<file path="src/rtl/clk_div_pkg.sv">
// Shared constants and helpers for the programmable clock divider.
package clk_div_pkg;

    localparam int unsigned DIV_MIN = 2;

    typedef enum logic {
        ST_IDLE = 1'b0,
        ST_RUN  = 1'b1
    } state_t;

    function automatic int unsigned half_ceil(input int unsigned n);
        return (n + 1) / 2;
    endfunction

    function automatic bit div_legal(input int unsigned n, input int unsigned w);
        return (n >= DIV_MIN) && (n <= ((32'd1 << w) - 32'd1));
    endfunction

endpackage

</file>
<file path="src/rtl/clk_div_oddphase.sv">
// Negedge half-phase flop and output select; the only falling-edge logic in the divider.
module clk_div_oddphase (
    input  logic clock,
    input  logic reset,
    input  logic i_clk_pos,
    input  logic i_odd,
    output logic o_clk_out
);

    logic r_clk_neg;

    always_ff @(negedge clock) begin
        if (reset) r_clk_neg <= 1'b0;
        else       r_clk_neg <= i_clk_pos;
    end

    // Odd divisors: AND with the half-cycle delayed copy trims the high phase to N/2.
    assign o_clk_out = i_odd ? (i_clk_pos & r_clk_neg) : i_clk_pos;

endmodule

</file>
<file path="src/rtl/clk_div_n.sv">
// Runtime-programmable 50%-duty clock divider with a same-domain tick enable.
module clk_div_n
    import clk_div_pkg::*;
#(
    parameter int W           = 8,
    parameter int DEFAULT_DIV = 3,
    parameter int AUTO_RUN    = 1
) (
    input  logic         clock,
    input  logic         reset,
    input  logic         en,
    input  logic [W-1:0] div_in,
    input  logic         div_load,
    output logic         clk_out,
    output logic         tick,
    output logic         busy,
    output logic         div_err
);

    generate
        if (!div_legal(DEFAULT_DIV, W)) begin : g_bad_default
            $error("clk_div_n: DEFAULT_DIV outside 2..2^W-1");
        end
    endgenerate

    state_t       r_state, w_state_nxt;
    logic [W-1:0] r_cnt, r_div_q, r_pend_q;
    logic         r_pend_valid, r_clk_pos, r_tick, r_div_err;

    logic [W-1:0] w_cnt_nxt, w_cnt_inc, w_half;
    logic         w_tick_nxt, w_pos_nxt, w_wrap, w_bnd, w_start;
    logic         w_load_ok, w_load_bad;

    assign w_cnt_inc  = r_cnt + W'(1);
    assign w_half     = W'(half_ceil(32'(r_div_q)));
    assign w_wrap     = (r_state == ST_RUN) && (r_cnt == r_div_q - W'(1));
    assign w_bnd      = (r_state == ST_IDLE) || w_wrap;
    assign w_start    = en && ((AUTO_RUN != 0) || r_pend_valid);
    assign w_load_ok  = div_load && (div_in >= W'(DIV_MIN));
    assign w_load_bad = div_load && (div_in <  W'(DIV_MIN));

    always_comb begin
        w_state_nxt = r_state;
        w_cnt_nxt   = '0;
        w_tick_nxt  = 1'b0;
        w_pos_nxt   = 1'b0;
        case (r_state)
            ST_IDLE: begin
                if (w_start) begin
                    w_state_nxt = ST_RUN;
                    w_tick_nxt  = 1'b1;
                    w_pos_nxt   = 1'b1;
                end
            end
            ST_RUN: begin
                if (w_wrap) begin
                    // A dropped en only ends the run here, so no pulse is ever truncated.
                    if (en) begin
                        w_tick_nxt = 1'b1;
                        w_pos_nxt  = 1'b1;
                    end else begin
                        w_state_nxt = ST_IDLE;
                    end
                end else begin
                    w_cnt_nxt = w_cnt_inc;
                    w_pos_nxt = (w_cnt_inc < w_half);
                end
            end
            default: w_state_nxt = ST_IDLE;
        endcase
    end

    always_ff @(posedge clock) begin
        if (reset) begin
            r_state      <= ST_IDLE;
            r_cnt        <= '0;
            r_div_q      <= W'(DEFAULT_DIV);
            r_pend_q     <= '0;
            r_pend_valid <= 1'b0;
            r_clk_pos    <= 1'b0;
            r_tick       <= 1'b0;
            r_div_err    <= 1'b0;
        end else begin
            r_state   <= w_state_nxt;
            r_cnt     <= w_cnt_nxt;
            r_clk_pos <= w_pos_nxt;
            r_tick    <= w_tick_nxt;
            r_div_err <= w_load_bad;
            // Apply the old pending value first; a same-cycle load then becomes the new pending one.
            if (w_bnd && r_pend_valid) begin
                r_div_q      <= r_pend_q;
                r_pend_valid <= 1'b0;
            end
            if (w_load_ok) begin
                r_pend_q     <= div_in;
                r_pend_valid <= 1'b1;
            end
        end
    end

    clk_div_oddphase u_oddphase (
        .clock     (clock),
        .reset     (reset),
        .i_clk_pos (r_clk_pos),
        .i_odd     (r_div_q[0]),
        .o_clk_out (clk_out)
    );

    assign tick    = r_tick;
    assign busy    = (r_state == ST_RUN);
    assign div_err = r_div_err;

endmodule

</file>
<file path="config.mk">
export PLATFORM = ihp-sg13g2
export DESIGN_NAME = clk_div_n
export DESIGN_NICKNAME = d
export VERILOG_FILES = /design/src/rtl/clk_div_pkg.sv /design/src/rtl/clk_div_oddphase.sv /design/src/rtl/clk_div_n.sv
export SDC_FILE = /design/constraint.sdc
export NUM_CORES = 1
export LEC_CHECK = 0
export BUFFER_PORTS_ARGS = -buffer_cell sg13g2_buf_2
export CELL_PAD_IN_SITES_DETAIL_PLACEMENT = 2
export CELL_PAD_IN_SITES_GLOBAL_PLACEMENT = 2
export CORE_ASPECT_RATIO = 2
export CORE_MARGIN = 20
export CORE_UTILIZATION = 30
export DETAILED_ROUTE_END_ITERATION = 10
export PLACE_DENSITY_LB_ADDON = 0.1
export SYNTH_ARGS = -nofsm -noshare
export SYNTH_HDL_FRONTEND = slang
export SYNTH_SLANG_ARGS = --single-unit
</file>
<file path="constraint.sdc">
create_clock -name clock -period 1.3 [get_ports clock]
set_input_delay 0.13 -clock clock [delete_from_list [all_inputs] [get_ports clock]]
set_output_delay 0.13 -clock clock [all_outputs]
set_load 0.02 [all_outputs]
</file>
==> out/results.txt, run 1 <==
Diodes inserted = 0
Num Clock Sinks = 30
Min-Delay Path Class = input port to flop
Via-to-Cell Ratio = 5.26
Yosys warns = 1
Starting DRT DRC Count = 99
Pwr Density = 487 nW/um^2
Initial antenna violation count = 0
CP max stage delay = 0.24 ns
Final ANT Viol Nets = 0
Die H = 196 microns
CTS tree = built
Critical path buffers and inverters = 1
Total grt overflow = 0
Hold Crit Start = div_in[3]
Reg-to-Reg Start = r_div_q[3]$_SDFFE_PP0P_
Reg power frac = 55.2%
Dpl ws = -0.290 ns
DP Wirelength = 7.31 mm
Outcome = complete, but fails checks
Synth Instances = 250
Global-route wire length before repair = 14.1 mm
Clk network pwr share = 34.6%
Max-cap viol count = 0
CTS Root Buffer Type = buf_8
Hold_buf cts = 0
R2R Setup Slk = -0.22 ns
Worst R2R End = r_div_q[5]$_SDFFE_PP0P_
Worst Path Max Fanout = 8
Switching part of the total = 18.6%
Fraction of layout cells with a size suffix above 1 = 20.7%
Final Hold Viols = 0
Distinct cells, synth = 31
Pwr Total = 2.37 mW
Post-Route WL = 8.95 mm
Pleak = 436 nW
# IOs = 16
CTS Buffer Depth = 2
DIE AREA = 23100 sq um
CP Capture Type = flop
Worst Setup Start Kind = flop
Placement Cell Area = 4490 sq um
Worst path slowest cell = or4_1
CP Class = flop to flop
Die Span X = 118 microns
Total GRT Usage = 5.74%
Crit-path leading delay family = simple AND/OR/NAND/NOR gates
Post-layout util = 41.7%
Final setup fails = 21
Htree depth = 3
Starting Density = 31.2%
Tap Cells = 0
Placer Congestion = 0.518
Hold EP = r_pend_q[3]$_SDFFE_PP0P_
Fmax = 0.660 GHz
Drt wl/cell = 24.1 microns
Setup TNS = -3.30 ns
Period utilization = 117%
Fin area = 4870 sq um
Post-synthesis cell area = 3640 sq um
Worst skew pair latency = 0.21 ns
Standard-cell rows = 40
Tmin final = 1.52 ns
Relative slew slack = 89.5%
Critical Path RT = 1.34 ns
WHS Path Cells = 3
Drt pass-1 iters = 4
Inserted Clock Buffers = 9
Post-synthesis area per instance = 14.6 sq um
Slew at the pin with the worst max-slew slack = 0.264 ns
Max-fanout violation count = 0
RSZ-0062 raised after global routing = true
Largest net degree at the start of global routing = 9
Post-synth top flop = dfrbpq_1
Maximum VDD drop = 0.00923 V
Post-layout nets = 383
Sequential fraction of the synthesis area = 40.4%
Layout area overhead = 33.8%
Setup ws final = -0.216 ns
Synth Register Bits = 30
Fin Clk Skew = 0.0404 ns
Area of the core = 11700 sq um
Crit path cell chain = or4_1 > nor3_2 > mux2_1 > or4_1 > a21oi_2 > buf_8 > nand2b_1 > a21oi_2
Worst-case reg-to-reg path depth = 8
Clk pin slew, worst setup/hold paths = 0.02 ns
Worst Setup SP = r_div_q[3]$_SDFFE_PP0P_
Port Buffers = 15
Internal = 1.93 mW
Vias in the first global route = 2061
Failing checks = negative setup slack
Detailed-route via count = 1955
Slew Limit Fails = 0
P_sw = 442 uW
CP Data Arrival Time = 1.56 ns
DR DRC count = 0
Combinational group share of total power = 10.2%
what timing repair did:
| action | 4_1_cts | 5_1_grt |
|---|---|---|
| setup buffers | 5 | 5 |
| setup endpoints to repair | 21 | 21 |
| pin swaps | 11 | 14 |
| resized for setup | 14 | 9 |
stage by stage:
| stage | cells | hold slack, ns |
|---|---|---|
| detailed placement | 352 | 0.285 |
| finish | 372 | 0.134 |
| global route | 372 | 0.127 |
| CTS | 368 | 0.122 |
| floorplan | 279 | 0.236 |
| global placement | 352 | 0.282 |
tightest hold or removal path, cell delays in order:
cell	delay, ns
buf_2	0.06
nand2_1	0.03
a21oi_1	0.05
Yosys cell counts, types with 4 or more instances:
cell type	n	share of area, %
buf_1	8	1.6
and2_1	8	2.0
a221oi_1	5	2.0
nand2b_1	14	3.5
inv_1	14	2.1
o21ai_1	13	3.2
a21oi_1	20	5.0
a22oi_1	4	1.2
nand2_1	26	5.2
nand2_2	6	1.8
nor3_1	9	2.2
xnor2_1	12	4.8
mux2_1	4	2.0
nand3_1	8	2.0
buf_4	4	1.6
nor4_1	5	1.5
a21oi_2	7	2.8
xor2_1	5	2.0
nor2b_1	7	1.7
and4_1	4	1.6
dfrbpq_1	30	40
nor2_1	22	4.4
layout by cell type, fill, tap and decap left out:
cell type and instances:
nor3_2 3, buf_1 61, o21ai_1 13, inv_1 16, or2_1 2, nand4_1 2
nor2_2 6, nor3_1 6, a221oi_1 5, a22oi_1 4, or4_1 2, xnor2_1 12
mux2_1 4, nor4_2 2, buf_2 28, nor2b_1 7, nand2_1 24, nor4_1 5
nor2_1 16, buf_8 17, nand3_1 8, nand2_2 8, and4_1 4, xor2_1 5
dfrbpq_2 4, tiehi 30, and2_1 8, a21o_1 1, a21oi_1 18, dfrbpq_1 26
a21oi_2 9, nand3b_1 2, nand2b_1 14
power groups by stage:
stage                     registers [mW]  logic, mW  clock network [mW]
final                               1.31      0.242               0.819
after global routing                1.31      0.271               0.882
after CTS                           1.31      0.239               0.843
after detailed placement            1.32      0.222             0.00574
after global placement              1.32      0.218             0.00574
after floorplan                     1.31      0.134             0.00574
area by class of cell:
cell class	count	area, sq um
Fill cell	840	6810
Multi-Input combinational cell	190	1990
Sequential cell	30	1480
Timing Repair Buffer	96	878
Clock buffer	10	220
Tie cell	30	218
Inverter	13	70.8
Clock inverter	3	16.3
worst max-delay path by stage:
stage | end | slack, ns | cells past startpoint
after floorplan | r_div_q[6]$_SDFFE_PP0P_ | -0.06 | 9
after global placement | r_div_q[5]$_SDFFE_PP0P_ | -0.26 | 8
after detailed placement | r_div_q[5]$_SDFFE_PP0P_ | -0.29 | 8
after CTS | r_div_q[5]$_SDFFE_PP0P_ | -0.30 | 8
after global routing | r_div_q[5]$_SDFFE_PP0P_ | -0.32 | 8
final | r_div_q[5]$_SDFFE_PP0P_ | -0.22 | 8
cell families after synthesis:
logic type	synth area share, %
other cells	0.199
simple gates	29.7
flops	40.4
mux	1.99
buf+inv	6.43
compound gates	14.5
xor+xnor	6.78
sequential cells by signal, indices dropped and copies added, names as in the netlist:
| register | count |
|---|---|
| busy | 1 |
| div_err | 1 |
| r_clk_pos | 1 |
| r_cnt | 8 |
| r_div_q | 8 |
| r_pend_q | 8 |
| r_pend_valid | 1 |
| tick | 1 |
| u_oddphase.r_clk_neg | 1 |
per-layer routing:
metal	wire, microns	global-route usage (%)	vias to the layer above
Metal4	186	0.102	0
Metal5	0	0	-
Metal3	2690	6.06	17
Metal2	6080	18.4	850
Metal1	-	-	1088
(Power assumes the default switching activity.)
==> run 2, diff against run 1 <==
--- a/config.mk
+++ b/config.mk
@@ -13,6 +13,7 @@
 export CORE_UTILIZATION = 30
 export DETAILED_ROUTE_END_ITERATION = 10
 export PLACE_DENSITY_LB_ADDON = 0.1
+export RECOVER_POWER = 50
 export SYNTH_ARGS = -nofsm -noshare
 export SYNTH_HDL_FRONTEND = slang
 export SYNTH_SLANG_ARGS = --single-unit
==> out/results.txt, run 2 (same netlist as run 1, synthesis figures left out) <==
Outcome = complete, but fails checks
Failing checks = negative setup slack
Port Buffers = 15 (unchanged)
Fmax = 0.660 GHz (about the same)
Worst path slowest cell = or4_1
Pwr Total = 2.37 mW (about the same)
Placed cell count = 352 (unchanged)
Most frequent cells in the layout = buf_1 (64), tiehi (30), dfrbpq_1 (26), buf_2 (25), nand2_1 (24)
Area of the core = 11700 sq um (unchanged)
DIE AREA = 23100 sq um (unchanged)
CTS tree = built
Die Span X = 118 microns (unchanged)
CP Capture Type = flop
Cell Count, Final, Fillers Out = 372 (unchanged)
Maximum VDD drop = 0.00923 V (about the same)
Placer Congestion = 0.518 (unchanged)
Pleak = 436 nW (about the same)
Fin area = 4870 sq um (-0.11%)
Max-cap viol count = 0 (unchanged)
Period utilization = 117% (about the same)
DR DRC count = 0 (unchanged)
Worst Setup Start Kind = flop
Diodes inserted = 0 (unchanged)
# IOs = 16 (unchanged)
Min-Delay Path Class = input port to flop
Initial antenna violation count = 0 (unchanged)
Tap Cells = 0 (unchanged)
Largest net degree at the start of global routing = 9 (unchanged)
Final ANT Viol Nets = 0 (unchanged)
Worst skew pair latency = 0.21 ns (about the same)
Layout area overhead = 33.6%
Inserted Clock Buffers = 9 (unchanged)
Vias in the first global route = 2061 (unchanged)
Relative slew slack = 89.5% (about the same)
Drt pass-1 iters = 4 (unchanged)
Top Registers = r_cnt (8), r_div_q (8), r_pend_q (8)
Die H = 196 microns (unchanged)
CP max stage delay = 0.24 ns (about the same)
Num Clock Sinks = 30 (unchanged)
Critical path buffers and inverters = 1 (unchanged)
Setup ws final = -0.216 ns (+0.0000270 ns)
Total grt overflow = 0 (unchanged)
Detailed-route via count = 1962 (+0.36%)
Fin Clk Skew = 0.0404 ns (unchanged)
Final setup fails = 21 (unchanged)
Commonest non-fill, non-tap cell in the layout = buf_1
CTS Buffer Depth = 2 (unchanged)
Htree depth = 3 (unchanged)
Hold_buf cts = 0 (unchanged)
Final Hold Viols = 0 (unchanged)
CTS Root Buffer Type = buf_8
Worst Path Max Fanout = 8 (unchanged)
CP Data Arrival Time = 1.56 ns (about the same)
Pwr Density = 487 nW/um^2 (about the same)
DP Wirelength = 7.31 mm (unchanged)
Crit-path leading delay family = simple AND/OR/NAND/NOR gates
Starting Density = 31.2% (unchanged)
Total GRT Usage = 5.74% (unchanged)
Fraction of layout cells with a size suffix above 1 = 19.9% (-0.81 points)
Dpl ws = -0.290 ns (unchanged)
Starting DRT DRC Count = 102 (+3.0%)
Slew at the pin with the worst max-slew slack = 0.263 ns (-0.000804 ns)
Slew Limit Fails = 0 (unchanged)
RSZ-0062 raised after global routing = true
Critical Path RT = 1.34 ns (about the same)
Max-fanout violation count = 0 (unchanged)
Drt wl/cell = 24.0 microns (-0.13%)
Placement Cell Area = 4490 sq um (unchanged)
Post-Route WL = 8.94 mm (-0.13%)
Crit path cell chain = or4_1 > nor3_2 > mux2_1 > or4_1 > a21oi_2 > buf_8 > nand2b_1 > a21oi_2
R2R Setup Slk = -0.22 ns (about the same)
Via-to-Cell Ratio = 5.27 (+0.36%)
Standard-cell rows = 40 (unchanged)
Global-route wire length before repair = 14.1 mm (unchanged)
Post-layout nets = 383 (unchanged)
CP Class = flop to flop
Tmin final = 1.52 ns (-0.0000270 ns)
Clk pin slew, worst setup/hold paths = 0.02 ns (about the same)
## run 2: cell types whose count changed in the layout (fill, tap and decap cells not counted)
| cell | delta |
|---|---|
| buf_2 | -3 |
| buf_1 | +3 |
## run 2: path summary, 6_finish.rpt
kind | cells after the start | to | startpoint
setup / recovery | 8 | r_div_q[5]$_SDFFE_PP0P_ | r_div_q[3]$_SDFFE_PP0P_
hold reg to reg | 2 | r_div_q[4]$_SDFFE_PP0P_ | r_pend_q[4]$_SDFFE_PP0P_
setup reg to reg | 8 | r_div_q[5]$_SDFFE_PP0P_ | r_div_q[3]$_SDFFE_PP0P_
hold / removal | 3 | r_pend_q[3]$_SDFFE_PP0P_ | div_in[3]
## run 2: power by group
part,switching (mW),internal (mW)
registers,0.0182,1.29
logic,0.127,0.115
clock network,0.297,0.522
## run 2: worst reg2reg max path, delay by kind of cell (launching register included)
kind / cells / stage delay [ns]
multiplexers: 1 / 0.21
flip-flops: 1 / 0.20
AO/OA/AOI/OAI: 2 / 0.20
buffers and inverters: 1 / 0.12
AND/OR/NAND/NOR: 4 / 0.65
## run 2: final cells by class
cell class | count | area, sq um
sequential | 30 | 1480
fill | 841 | 6820
timing repair buffer | 96 | 873
multi-input combinational | 190 | 1990
clock inverter | 3 | 16.3
inverter | 13 | 70.8
clock buffer | 10 | 220
tie | 30 | 218
## run 2: metal layers
metal   wire [microns]  GRT usage [%]
Metal5               0              0
Metal4             186          0.102
Metal3            2680           6.06
Metal2            6070           18.4
## run 2: what timing repair did
item | in CTS | in global routing
pin swaps | 11 | 14
hold endpoints to repair | 0 | 0
resized for setup | 14 | 9
gates cloned | 0 | 0
setup buffers | 5 | 5
setup endpoints to repair | 21 | 21
## run 2: metrics by stage
| stage | TNS [ns] | hold slack [ns] | utilization (%) |
|---|---|---|---|
| 6_report | -3.31 | 0.135 | 41.6 |
| 5_1_grt | -5.65 | 0.127 | 41.6 |
| 4_1_cts | -4.82 | 0.122 | 41.1 |
| 3_5_place_dp | -4.01 | 0.285 | 38.4 |
| 3_3_place_gp | -3.36 | 0.282 | 38.4 |
| 2_1_floorplan | -0.451 | 0.236 | - |
